==> src/rtl/hs_pkg.sv <==
// Shared types and width helpers for the round-robin handshake arbiter.
package hs_pkg;

   typedef enum logic {
      IDLE  = 1'b0,
      GRANT = 1'b1
   } state_e;

   localparam int NUM_REQ_DEF   = 4;
   localparam int DATA_W_DEF    = 8;
   localparam int MAX_BURST_DEF = 4;

   // Index width never collapses to zero bits, even for a single requester.
   function automatic int gid_w(input int n);
      return (n <= 2) ? 1 : $clog2(n);
   endfunction

   function automatic int cnt_w(input int max_burst);
      return $clog2(max_burst + 1);
   endfunction

endpackage

==> src/rtl/rr_pick.sv <==
// Combinational round-robin pick: first set request at or after ptr, wrapping.
module rr_pick #(
   parameter int NUM_REQ = 4,
   parameter int IDX_W   = 2
) (
   input  logic [NUM_REQ-1:0] req,
   input  logic [IDX_W-1:0]   ptr,
   output logic [IDX_W-1:0]   idx,
   output logic               hit
);

   logic [2*NUM_REQ-1:0] dbl;

   // Low copy masked below ptr, high copy unmasked: the lowest set bit of the
   // doubled vector is the round-robin winner, folded back modulo NUM_REQ.
   always_comb begin
      dbl = {req, req};
      for (int j = 0; j < NUM_REQ; j++) begin
         if (j < int'(ptr)) dbl[j] = 1'b0;
      end
      idx = '0;
      hit = 1'b0;
      for (int j = 2*NUM_REQ-1; j >= 0; j--) begin
         if (dbl[j]) begin
            hit = 1'b1;
            idx = IDX_W'(j % NUM_REQ);
         end
      end
   end

endmodule

==> src/rtl/hs_rr_arbiter.sv <==
// Round-robin arbiter sharing one valid/ready slave channel among NUM_REQ masters,
// with per-grant burst locking up to MAX_BURST beats and no data storage.
module hs_rr_arbiter
   import hs_pkg::*;
#(
   parameter int NUM_REQ   = NUM_REQ_DEF,
   parameter int DATA_W    = DATA_W_DEF,
   parameter int MAX_BURST = MAX_BURST_DEF,
   parameter int GID_W     = gid_w(NUM_REQ)
) (
   input  logic                      clk,
   input  logic                      rst,
   input  logic [NUM_REQ-1:0]        m_valid,
   input  logic [NUM_REQ*DATA_W-1:0] m_data,
   output logic [NUM_REQ-1:0]        m_ready,
   output logic                      s_valid,
   output logic [DATA_W-1:0]         s_data,
   input  logic                      s_ready,
   output logic [GID_W-1:0]          grant_id,
   output logic                      busy
);

   localparam int CNT_W = cnt_w(MAX_BURST);

   state_e                          state_q, state_d;
   logic [GID_W-1:0]                ptr_q, ptr_d;
   logic [GID_W-1:0]                gid_q, gid_d;
   logic [CNT_W-1:0]                cnt_q, cnt_d;
   logic [GID_W-1:0]                pick_idx;
   logic                            pick_hit;
   logic                            xfer;
   logic                            rel;
   logic [NUM_REQ-1:0][DATA_W-1:0]  m_data_a;

   assign m_data_a = m_data;

   rr_pick #(
      .NUM_REQ (NUM_REQ),
      .IDX_W   (GID_W)
   ) u_pick (
      .req (m_valid),
      .ptr (ptr_q),
      .idx (pick_idx),
      .hit (pick_hit)
   );

   always_ff @(posedge clk or negedge rst) begin
      if (!rst) begin
         state_q <= IDLE;
         ptr_q   <= '0;
         gid_q   <= '0;
         cnt_q   <= '0;
      end else begin
         state_q <= state_d;
         ptr_q   <= ptr_d;
         gid_q   <= gid_d;
         cnt_q   <= cnt_d;
      end
   end

   always_comb begin
      state_d = state_q;
      ptr_d   = ptr_q;
      gid_d   = gid_q;
      cnt_d   = cnt_q;
      m_ready = '0;
      s_valid = 1'b0;
      s_data  = '0;
      xfer    = 1'b0;
      rel     = 1'b0;
      case (state_q)
         IDLE: begin
            if (pick_hit) begin
               gid_d   = pick_idx;
               cnt_d   = '0;
               state_d = GRANT;
            end
         end
         GRANT: begin
            // Owner's channel passes straight through; ready is not gated by valid.
            s_valid        = m_valid[gid_q];
            s_data         = m_data_a[gid_q];
            m_ready[gid_q] = s_ready;
            xfer           = m_valid[gid_q] && s_ready;
            if (xfer) begin
               cnt_d = cnt_q + CNT_W'(1);
               if (cnt_q == CNT_W'(MAX_BURST-1)) rel = 1'b1;
            end else if (!m_valid[gid_q]) begin
               rel = 1'b1;
            end
            if (rel) begin
               state_d = IDLE;
               ptr_d   = (gid_q == GID_W'(NUM_REQ-1)) ? '0 : gid_q + GID_W'(1);
            end
         end
         default: state_d = IDLE;
      endcase
   end

   assign grant_id = gid_q;
   assign busy     = (state_q == GRANT);

endmodule

==> config.mk <==
export PLATFORM = ihp-sg13g2
export DESIGN_NAME = hs_rr_arbiter
export DESIGN_NICKNAME = d
export VERILOG_FILES = /design/src/rtl/hs_pkg.sv /design/src/rtl/rr_pick.sv /design/src/rtl/hs_rr_arbiter.sv
export SDC_FILE = /design/constraint.sdc
export NUM_CORES = 1
export LEC_CHECK = 0
export BUFFER_PORTS_ARGS = -buffer_cell sg13g2_buf_2
export CORE_MARGIN = 35
export CORE_UTILIZATION = 30
export CTS_CLUSTER_DIAMETER = 120
export CTS_CLUSTER_SIZE = 5
export DETAILED_ROUTE_END_ITERATION = 7
export GPL_ROUTABILITY_DRIVEN = 0
export PLACE_DENSITY_LB_ADDON = 0.2
export SLEW_MARGIN = 20
export SYNTH_ARGS = -nofsm -noshare
export SYNTH_HDL_FRONTEND = slang
export SYNTH_HIERARCHICAL = 1
export SYNTH_SLANG_ARGS = --single-unit
==> constraint.sdc <==
create_clock -name clk -period 1.5 [get_ports clk]
set_input_delay 0.075 -clock clk [delete_from_list [all_inputs] [get_ports clk]]
set_output_delay 0.075 -clock clk [all_outputs]
set_load 0.05 [all_outputs]
# Word level (Yosys, flattened, before mapping)
# Index checks and enable logic that the tools add are counted.
[word_totals] reg_bits=8 inputBits=39 word_cells=59
[op_classes] addsub=2 n_lt_le_gt_ge=5 eq_ne=4 n_mux=37 bitwise=2 n_reduce_logical=5
[ops] op="$mux W1" n=19
[ops] op="$bmux W8 S2" n=1
[ops] op="$mux W2" n=8
[ops] op="$mux W8" n=2
[ops] op="$mux W3" n=2
[ops] op="$pmux W3 S2" n=1
[ops] op="$reduce_and A2 Y1" n=3
[ops] op="$and A4 B4 Y4" n=1
[ops] op="$lt A1 B2 Y1 const A" n=2
[ops] op="$mux W4" n=1
[ops] op="$add A3 B1 Y3 const B" n=1
[ops] op="$eq A3 B2 Y1 const B" n=1
[ops] op="$lt A2 B3 Y1 const B" n=1
[ops] op="$add A2 B1 Y2 const B" n=1
[ops] op="$bmux W1 S2" n=1
[ops] op="$demux W1 S2" n=1
[ops] op="$eq A2 B2 Y1 const B" n=1
[ops] op="$ge A2 B1 Y1 const B" n=1
[ops] op="$logic_and A1 B1 Y1" n=2
[ops] op="$lt A2 B2 Y1 const A" n=1
[ops] op="$ne A2 B1 Y1 const B" n=1
[ops] op="$ne A2 B2 Y1 const B" n=1
[ops] op="$pmux W1 S2" n=1
[ops] op="$not A1 Y1" n=1

# Depth between registers and ports, before layout
# Gate-level depths: netlist of run 1.
[logic_depth] depth_word=9 mapped_depth=5 ltp_nobuf=5

# Modules after synthesis
# Netlist of run 1, hierarchy kept.
[by_module_without_submodules] mod="hs_rr_arbiter" n_inst=1 cells_each=63 area_per_inst_um2=1199.3 seq_area_each_um2=391.9
[by_module_without_submodules] mod="rr_pick" n_inst=1 cells_each=14 area_per_inst_um2=130.6 seq_area_each_um2=0.0

# Worst setup path after synthesis of run 1
# OpenSTA, ideal clock, no wires.
[synth_path] path_kind="register -> output" start="reg gid_q[0] (netlist: grant_id[0])" end="out m_ready[1]" t_arrival_ns=1.249 required_time_ns=1.425 setup_slack_ns=0.176 stages_incl_launch_ff=5 path_buffers=2 path_cell_list="dfrbpq_1 > buf_16 > buf_2 > inv_1 > nor3_1"
[synth_between] elab_chain_len=6
[synth_rtl] element="start: declaration" line_no="hs_rr_arbiter.sv:27" source="logic [GID_W-1:0] gid_q, gid_d;"
[synth_rtl] element="start signal: assignment" line_no="hs_rr_arbiter.sv:56" source="gid_q <= gid_d;"
[synth_rtl] element="$lt A2 B3 Y1 (not written as such) or $ge A2 B1 Y1 (tied branches)" line_no="hs_rr_arbiter.sv:83" source="m_ready[gid_q] = s_ready;"
[synth_rtl] element="$logic_and A1 B1 Y1 (not written as such)" line_no="hs_rr_arbiter.sv:83"
[synth_rtl] element="$mux W1 (not written as such)" line_no="hs_rr_arbiter.sv:83"
[synth_rtl] element="$demux W1 S2 (*)" line_no="hs_rr_arbiter.sv:83"
[synth_rtl] element="$and A4 B4 Y4 (no source line) (*)"
[synth_rtl] element="$mux W4 (*)" line_no="hs_rr_arbiter.sv:71" source="case (state_q)"
[synth_rtl] element="end: declaration" line_no="hs_rr_arbiter.sv:15" source="output logic [NUM_REQ-1:0] m_ready,"
# Every way passes the cells marked *; elsewhere a longest branch is shown, timed or not.

# Worst setup path after layout of run 1
[layout_path] start="reg gid_q[0] (netlist: grant_id[0])" end="out s_data[0]"
[layout_between] elab_chain_len=3
[layout_rtl] element="$bmux W8 S2" line_no="hs_rr_arbiter.sv:82" source="s_data = m_data_a[gid_q];"
[layout_rtl] element="$mux W8 (not written as such)" line_no="hs_rr_arbiter.sv:82"
[layout_rtl] element="$mux W8" line_no="hs_rr_arbiter.sv:71"
[layout_rtl] element="end: declaration" line_no="hs_rr_arbiter.sv:17" source="output logic [DATA_W-1:0] s_data,"
# No other way between the ends. The select of a mux whose other input is x is not followed.

==> results.json, run 1 <==
{
  "well_tap_count": 0,
  "clockBufferDepth": 2,
  "antenna_found_initial": 0,
  "setup_violations": 0,
  "cts_buffers": 3,
  "r2r_end": "ptr_q[1]",
  "routed_wl_um": 4710,
  "hold_viol_final": 0,
  "holdCritPathClass": "input pin to async pin",
  "synth-warning-count": 4,
  "die_area_sq_um": 18700,
  "dp_slack_ns": 0.346,
  "grt_max_degree": 9,
  "outcome": "finished clean",
  "synth_top_area_share": 0.295,
  "wl_metal4_um": 38,
  "io_buffers": 54,
  "wl_metal2_um": 2640,
  "start_util": 0.332,
  "cts_setup_buffers": 0,
  "tns_ns": 0,
  "route.detailed.drc": 0,
  "dp_hpwl_um": 4170,
  "rr_worst_depth": 4,
  "synth-xor-area-share": 0.0109,
  "yosysTopAreaCell": "dfrbpq_1",
  "postRouteAntennaNets": 0,
  "boundaryPins": 55,
  "metal3_wirelength_um": 2030,
  "rrSetupSlack_ns": 0.37,
  "fin_crit_ns": 1.33,
  "drtPass1Iterations": 5,
  "antenna_cells": 0,
  "synth-seq-cells": 8,
  "viasPerCell": 5.57,
  "htreeDepth": 1,
  "slew_viol_final": 0,
  "arrival_ns": 1.26,
  "cp-end-kind": "primary output",
  "maxSlewHeadroom": 0.890,
  "drive_above_1_share": 0.433,
  "clock_latency_ns": 0.16,
  "placedCellCount": 131,
  "num_rows": 16,
  "synthMuxAreaShare": 0.312,
  "ys_seq_area_frac": 0.295,
  "avgRoutedWirePerCell_um": 35.1,
  "p_per_area_nw_per_um2": 956,
  "die_x_um": 137,
  "syn_nets": 116,
  "grt-ovfl-total": 0,
  "path_clk_slew_ns": 0.05,
  "layout.nets": 175,
  "dr_total_vias": 746,
  "drv_fanout": 0,
  "cts_root_buf": "buf_2",
  "worstSetupStartpointType": "register",
  "p_leak_nw": 146,
  "worst_slack_ns": 0.170,
  "dpl_cell_area_sq_um": 1780,
  "cts_tree": "done",
  "hold_slack_ns": 0.168,
  "ys_types": 20,
  "layoutNonFillerInstCount": 134,
  "ys_dominant_reg_cell": "dfrbpq_1",
  "ctsHoldBuffers": 0,
  "synthTopCellsByArea": "dfrbpq_1 (29%), mux4_1 (26%), and2_1 (6.1%)",
  "synth.avg_cell_area_sq_um": 17.3,
  "syn_inst": 77,
  "fin_skew_ns": 0.00959,
  "rr_startpoint": "grant_id[0]",
  "rsz0062_at_grt": "no",
  "syn_to_final_growth_pct": 35.9,
  "peakVddDrop_mv": 9.52,
  "gr-usage-all-layers": 0.0336,
  "syn_area_sq_um": 1330,
  "synth_compound_area_frac": 0.0955,
  "worst_pin_slew_ns": 0.277,
  "required_ns": 1.42,
  "cap_violations": 0,
  "chipHeight_um": 137,
  "post-route-cell-area_sq_um": 1810,
  "grt_first_pass_wirelength_um": 6420,
  "yosys-top-cells-count": "and2_1 (9), mux4_1 (9), dfrbpq_1 (8), inv_1 (8), nand2b_1 (7)",
  "cts_resized": 0,
  "path_max_fanout": 8,
  "dr.first_iter.drc_count": 27,
  "clock-sinks": 8,
  "synth_comb_area_leader": "multiplexers",
  "synthSimpleGateAreaFrac": 0.195,
  "grt_pass1_vias": 839,
  "max_freq_mhz": 752,
  "period_share": 0.887,
  "crit_type": "register to primary output",
  "filler_cell_count": 257,
  "design.core.area_sq_um": 4010
}
[critical path, cell delays in order, from the launching register on]
cell and delay [ns]:
dfrbpq_1 0.36, buf_2 0.25, mux4_1 0.27, and2_1 0.08, buf_2 0.14
[report_power, final]
group / switching, mW / internal (mW)
sequential: 0.0936 / 0.413
combinational: 0.617 / 0.518
clock: 0.0461 / 0.0395
[how the worst max path moves through the flow]
stage / startpoint / end / slack, ns
floorplan: grant_id[0] / m_ready[1] / 0.18
global placement: grant_id[0] / s_data[4] / 0.38
detailed placement: grant_id[0] / s_data[0] / 0.35
CTS: grant_id[0] / s_data[5] / 0.16
global route: grant_id[0] / s_data[5] / 0.1
finish: grant_id[0] / s_data[0] / 0.17
[cell usage in the layout (no fill, tap or decap), types with 2 or more instances in the layout]
| master | count |
|---|---|
| mux2_1 | 4 |
| nor3_1 | 3 |
| dfrbpq_1 | 8 |
| and2_1 | 9 |
| buf_2 | 58 |
| nand2b_1 | 7 |
| mux4_1 | 9 |
| a21oi_1 | 5 |
| nor2_1 | 2 |
| buf_1 | 4 |
| nand2_1 | 3 |
| nand3_1 | 3 |
| o21ai_1 | 6 |
| inv_1 | 8 |
[cells by family (layout without fill, tap and decap cells)]
family	count (synthesis)	after routing
AND/OR/NAND/NOR	29	29
AO/OA/AOI/OAI	13	13
multiplexers	13	13
buffers and inverters	13	70
flip-flops	8	8
XOR/XNOR	1	1
[through the flow]
step	power, mW	utilization
floorplan	1.41	-
global placement	1.65	0.444
detailed placement	1.66	0.444
CTS	1.75	0.451
global route	1.83	0.451
finish	1.73	0.451
[flip-flops by register name, indices dropped and copies added (netlist names)]
signal    flops
busy          1
cnt_q         3
grant_id      2
ptr_q         2
[layer usage]
| metal | GRT usage | vias up | share of wire |
|---|---|---|---|
| Metal1 | - | 403 | - |
| Metal5 | 0 | - | 0 |
| Metal4 | 0 | 0 | 0.0081 |
| Metal3 | 0.0555 | 11 | 0.43 |
| Metal2 | 0.0817 | 332 | 0.56 |
[cell type report]
class                           count  area (sq um)  share of cell area
Clock buffer                        3          27.2              0.0151
Inverter                            8          43.5              0.0241
Sequential cell                     8           392               0.217
Multi-Input combinational cell     56           816               0.452
Timing Repair Buffer               59           528               0.292
Note: power is estimated with default switching activity, not from simulation.
==> run 2, diff against run 1 <==
ABC_AREA = 1   (was not set)
==> results.json, run 2 <==
{
  "route.detailed.drc": 0,
  "peakVddDrop_mv": 7.21,
  "path_max_fanout": 8,
  "slew_viol_final": 0,
  "syn_to_final_growth_pct": 40.2,
  "mostFrequentLayoutCells": "buf_2 (57), nand2_1 (19), a22oi_1 (16)",
  "syn_area_sq_um": 1320,
  "setup_violations": 0,
  "worst_path_max_delay_cell": "dfrbpq_1",
  "yosys-top-cells-count": "nand2_1 (19), a22oi_1 (16), a21oi_1 (12)",
  "cts_resized": 0,
  "utilization": 0.463,
  "max_freq_mhz": 829,
  "postRouteAntennaNets": 0,
  "chipHeight_um": 136,
  "start_util": 0.330,
  "antenna_found_initial": 0,
  "clock-sinks": 8,
  "fin_crit_ns": 1.21,
  "cts_setup_buffers": 0,
  "outcome": "finished clean",
  "ys_dominant_reg_cell": "dfrbpq_1",
  "layout.nets": 208,
  "post-route-cell-area_sq_um": 1850,
  "arrival_ns": 1.13,
  "drv_fanout": 0,
  "hold_slack_ns": 0.169,
  "worstSetupStartpointType": "register",
  "cap_violations": 0,
  "required_ns": 1.42,
  "hold_viol_final": 0,
  "boundaryPins": 55,
  "dp_hpwl_um": 4370,
  "syn_nets": 147,
  "grt_max_degree": 9,
  "die_area_sq_um": 18600,
  "gr-usage-all-layers": 0.0337,
  "p_per_area_nw_per_um2": 924,
  "cts_root_buf": "buf_2",
  "drive_above_1_share": 0.485,
  "grt_first_pass_wirelength_um": 6440,
  "synth-seq-cells": 8,
  "grt-ovfl-total": 0,
  "finalPower_mw": 1.71,
  "clockBufferDepth": 2,
  "final_common_cell": "buf_2",
  "ctsHoldBuffers": 0,
  "syn_inst": 108,
  "rsz0062_at_grt": "no",
  "maxSlewHeadroom": 0.929,
  "ys_seq_area_frac": 0.296,
  "worst_pin_slew_ns": 0.178,
  "drtPass1Iterations": 4,
  "cts_tree": "done",
  "fin_skew_ns": 0.000468,
  "dr_total_vias": 917,
  "io_buffers": 54,
  "largest_reg_flops": 3,
  "worst_slack_ns": 0.294,
  "tns_ns": 0,
  "synth_top_area_share": 0.296,
  "synthTopCellsByArea": "dfrbpq_1 (30%), a22oi_1 (13%), nand2_1 (10%)",
  "dp_slack_ns": 0.492,
  "well_tap_count": 0,
  "dpl_cell_area_sq_um": 1830,
  "viasPerCell": 5.49,
  "avgRoutedWirePerCell_um": 29.5,
  "period_share": 0.804,
  "htreeDepth": 1,
  "grt_pass1_vias": 887,
  "die_x_um": 136,
  "synth.most_common_cell": "nand2_1",
  "holdCritPathClass": "input pin to async pin",
  "antenna_cells": 0,
  "design.core.area_sq_um": 4010,
  "path_clk_slew_ns": 0.05,
  "ys_types": 19,
  "num_rows": 16,
  "synth-warning-count": 4,
  "max_flop_register": "cnt_q",
  "cts_buffers": 3,
  "clock_latency_ns": 0.16,
  "path_cells": "nand2_2, inv_1, a22oi_1, a21oi_1, buf_2",
  "critical_path.max_stage_delay_ns": 0.29,
  "dr.first_iter.drc_count": 44,
  "layoutNonFillerInstCount": 167,
  "routed_wl_um": 4930,
  "cp-end-kind": "primary output",
  "synth.avg_cell_area_sq_um": 12.2,
  "p_leak_nw": 145,
  "yosysTopAreaCell": "dfrbpq_1",
  "crit_type": "register to primary output",
  "placedCellCount": 164
}
-- run 2: changes by cell type after synthesis, sizes merged, moves of 6 or more --
cell	before	now
a21oi	5	12
nand2	3	29
nand2b	7	1
mux4	9	0
nor2	2	11
and2	9	0
a22oi	0	16
-- run 2: path summary, 6_finish.rpt --
check                            start     endpoint  slack [ns]  cells after the start
max                        grant_id[1]    s_data[6]        0.29                      5
min                                rst     cnt_q[2]        0.17                      1
max reg2reg                       busy     cnt_q[1]        0.53                      6
min reg2reg                   cnt_q[1]     cnt_q[1]        0.32                      2
max in group asynchronous          rst  grant_id[1]        1.31                      1
min in group clk               s_ready         busy        0.20                      4
-- run 2: report_power, final --
| part | switching (mW) | internal (mW) |
|---|---|---|
| combinational | 0.786 | 0.335 |
| clock | 0.0504 | 0.0396 |
| sequential | 0.0830 | 0.419 |
-- run 2: area by class of cell --
type | instances | area (sq um)
clock buffer | 3 | 27.2
inverter | 11 | 78.0
timing repair buffer | 57 | 512
multi-input combinational | 88 | 846
fill | 250 | 2150
sequential | 8 | 392
-- run 2: cell families (layout without fill, tap and decap cells) --
group / Yosys count / after routing / synth area share
AO/OA/AOI/OAI: 30 / 30 / 0.227
XOR/XNOR: 1 / 1 / 0.0110
flip-flops: 8 / 8 / 0.296
buffers and inverters: 12 / 71 / 0.0645
AND/OR/NAND/NOR: 57 / 57 / 0.401
-- run 2: metal layers --
layer,wire [um],GRT usage
Metal2,2260,0.0719
Metal3,2640,0.0633
Metal4,39,0
Metal5,0,0
-- run 2: critical path: cells and delay by family, from the launching register on --
family,cells,cell delay (ns)
AO/OA/AOI/OAI,2,0.22
buffers and inverters,2,0.35
flip-flops,1,0.29
AND/OR/NAND/NOR,1,0.12
==> run 3, diff against run 2 <==
ABC_AREA = 0   (was 1)
clock period = 1.3 ns   (was 1.5 ns; I/O delays follow)
==> results.json, run 3 (synthesized netlist as in run 1, its figures left out) <==
{
  "utilization": 0.453,
  "dp_hpwl_um": 4110,
  "worst_pin_slew_ns": 0.193,
  "rr_startpoint": "grant_id[0]",
  "syn_to_final_growth_pct": 36.4,
  "holdCritPathClass": "input pin to async pin",
  "postRouteAntennaNets": 0,
  "path_clk_slew_ns": 0.06,
  "chipHeight_um": 137,
  "htreeDepth": 1,
  "max_freq_mhz": 850,
  "avgRoutedWirePerCell_um": 33.9,
  "critical_path.max_stage_delay_ns": 0.29,
  "clock_latency_ns": 0.16,
  "layoutNonFillerInstCount": 134,
  "route.detailed.drc": 0,
  "filler_cell_count": 262,
  "arrival_ns": 1.11,
  "grt_first_pass_wirelength_um": 5920,
  "wl_metal4_um": 35,
  "drive_above_1_share": 0.440,
  "worst_path_max_delay_cell": "dfrbpq_1",
  "start_util": 0.332,
  "p_per_area_nw_per_um2": 1090,
  "cts_root_buf": "buf_2",
  "path_buf_inv": 2,
  "seqPwrFrac": 0.289,
  "design.core.area_sq_um": 4010,
  "maxSlewHeadroom": 0.923,
  "largest_reg_flops": 3,
  "slew_viol_final": 0,
  "grt-ovfl-total": 0,
  "final_common_cell": "buf_2",
  "wl_metal2_um": 2740,
  "cts_buffers": 3,
  "placedCellCount": 131,
  "critPathMostFrequentCell": "buf_2",
  "peakVddDrop_mv": 3.53,
  "path_max_fanout": 8,
  "fin_crit_ns": 1.18,
  "dr.first_iter.drc_count": 41,
  "mostFrequentLayoutCells": "buf_2 (58), mux4_1 (9), and2_1 (9)",
  "clock-sinks": 8,
  "register_area_sq_um": 392,
  "required_ns": 1.24,
  "well_tap_count": 0,
  "cp-end-kind": "primary output",
  "setup_violations": 0,
  "boundaryPins": 55,
  "io_buffers": 54,
  "tns_ns": 0,
  "crit_type": "register to primary output",
  "outcome": "finished clean",
  "dp_slack_ns": 0.182,
  "die_x_um": 137,
  "grt_pass1_vias": 762,
  "cap_violations": 0,
  "path_cells": "buf_2, mux4_1, and2_1, buf_2",
  "antenna_cells": 0,
  "drtPass1Iterations": 4,
  "gr-usage-all-layers": 0.0314,
  "layout.nets": 175,
  "pwr-share-comb": 0.661,
  "cts_tree": "done",
  "viasPerCell": 5.37,
  "hold_viol_final": 0,
  "clock_power_share": 0.051,
  "rsz0062_at_grt": "no",
  "period_share": 0.905,
  "grt_max_degree": 9,
  "crit_start": "grant_id[0]",
  "dr_total_vias": 720,
  "worstSetupStartpointType": "register",
  "antenna_found_initial": 0,
  "routed_wl_um": 4550,
  "netSwitchingFraction": 0.437,
  "num_rows": 16,
  "finalPower_mw": 1.98,
  "metal3_wirelength_um": 1770,
  "max_flop_register": "cnt_q",
  "drv_fanout": 0,
  "die_area_sq_um": 18700,
  "highest_layer": "Metal4",
  "worst_slack_ns": 0.123,
  "p_leak_nw": 145,
  "clockBufferDepth": 2,
  "power.switching_mw": 0.867,
  "multi_input_area_sq_um": 824,
  "crit_family": "buffers and inverters",
  "fin_skew_ns": 0.0131,
  "p_int_mw": 1.12
}
==> run 3: cell types whose count changed in the layout (fill, tap and decap cells not counted), moves of 7 or more <==
cell,previous run,this run
a21oi_1,12,5
a22oi_1,16,0
nand2_2,10,0
nand2_1,19,3
and2_1,0,9
mux4_1,0,9
nand2b_1,0,7
==> run 3: stage by stage <==
step	hold WS (ns)	area, sq um
after floorplan	0.162	1340
after global routing	0.161	1810
after CTS	0.161	1810
after detailed placement	0.315	1790
after global placement	0.311	1790
final	0.156	1810
==> run 3: cell type report <==
cell class	count	share of cell area
inverter	8	0.0240
clock buffer	3	0.0150
sequential	8	0.216
timing repair buffer	59	0.291
multi-input combinational	56	0.454
==> run 3: power groups by stage <==
stage                     Combinational, mW  Sequential, mW  Clock, mW
final                                  1.31           0.573      0.101
after global routing                   1.38           0.591      0.111
after CTS                              1.33           0.578      0.101
after detailed placement               1.33           0.583          0
after global placement                 1.32           0.575          0
after floorplan                        1.03           0.605          0
==> run 3: timing repair <==
| item | CTS | global route |
|---|---|---|
| hold buffers | 0 | 0 |
| gates resized for setup | 0 | 1 |
| hold endpoints to repair | 0 | 0 |
| endpoints found under the setup margin | 0 | 3 |
| setup buffers | 0 | 0 |
==> run 3: worst register-to-register path, delay by kind of cell (launching register included) <==
| family | cells | stage delay [ns] |
|---|---|---|
| DFF | 1 | 0.29 |
| muxes | 2 | 0.43 |
| buffers and inverters | 1 | 0.04 |
| AOI/OAI and AO/OA | 1 | 0.17 |
==> run 3: path summary, 6_finish.rpt <==
kind | to | slack, ns | cells past startpoint
min in group clk | cnt_q[2] | 0.17 | 5
hold / removal | cnt_q[1] | 0.16 | 1
setup / recovery | s_data[4] | 0.12 | 4
hold reg to reg | cnt_q[0] | 0.33 | 1
max in group asynchronous | grant_id[0] | 1.11 | 1
setup reg to reg | ptr_q[1] | 0.26 | 4
==> run 3: metal layers <==
metal,up-vias,track usage
Metal5,-,0
Metal2,307,0.0832
Metal1,405,-
Metal3,8,0.0464
Metal4,0,0
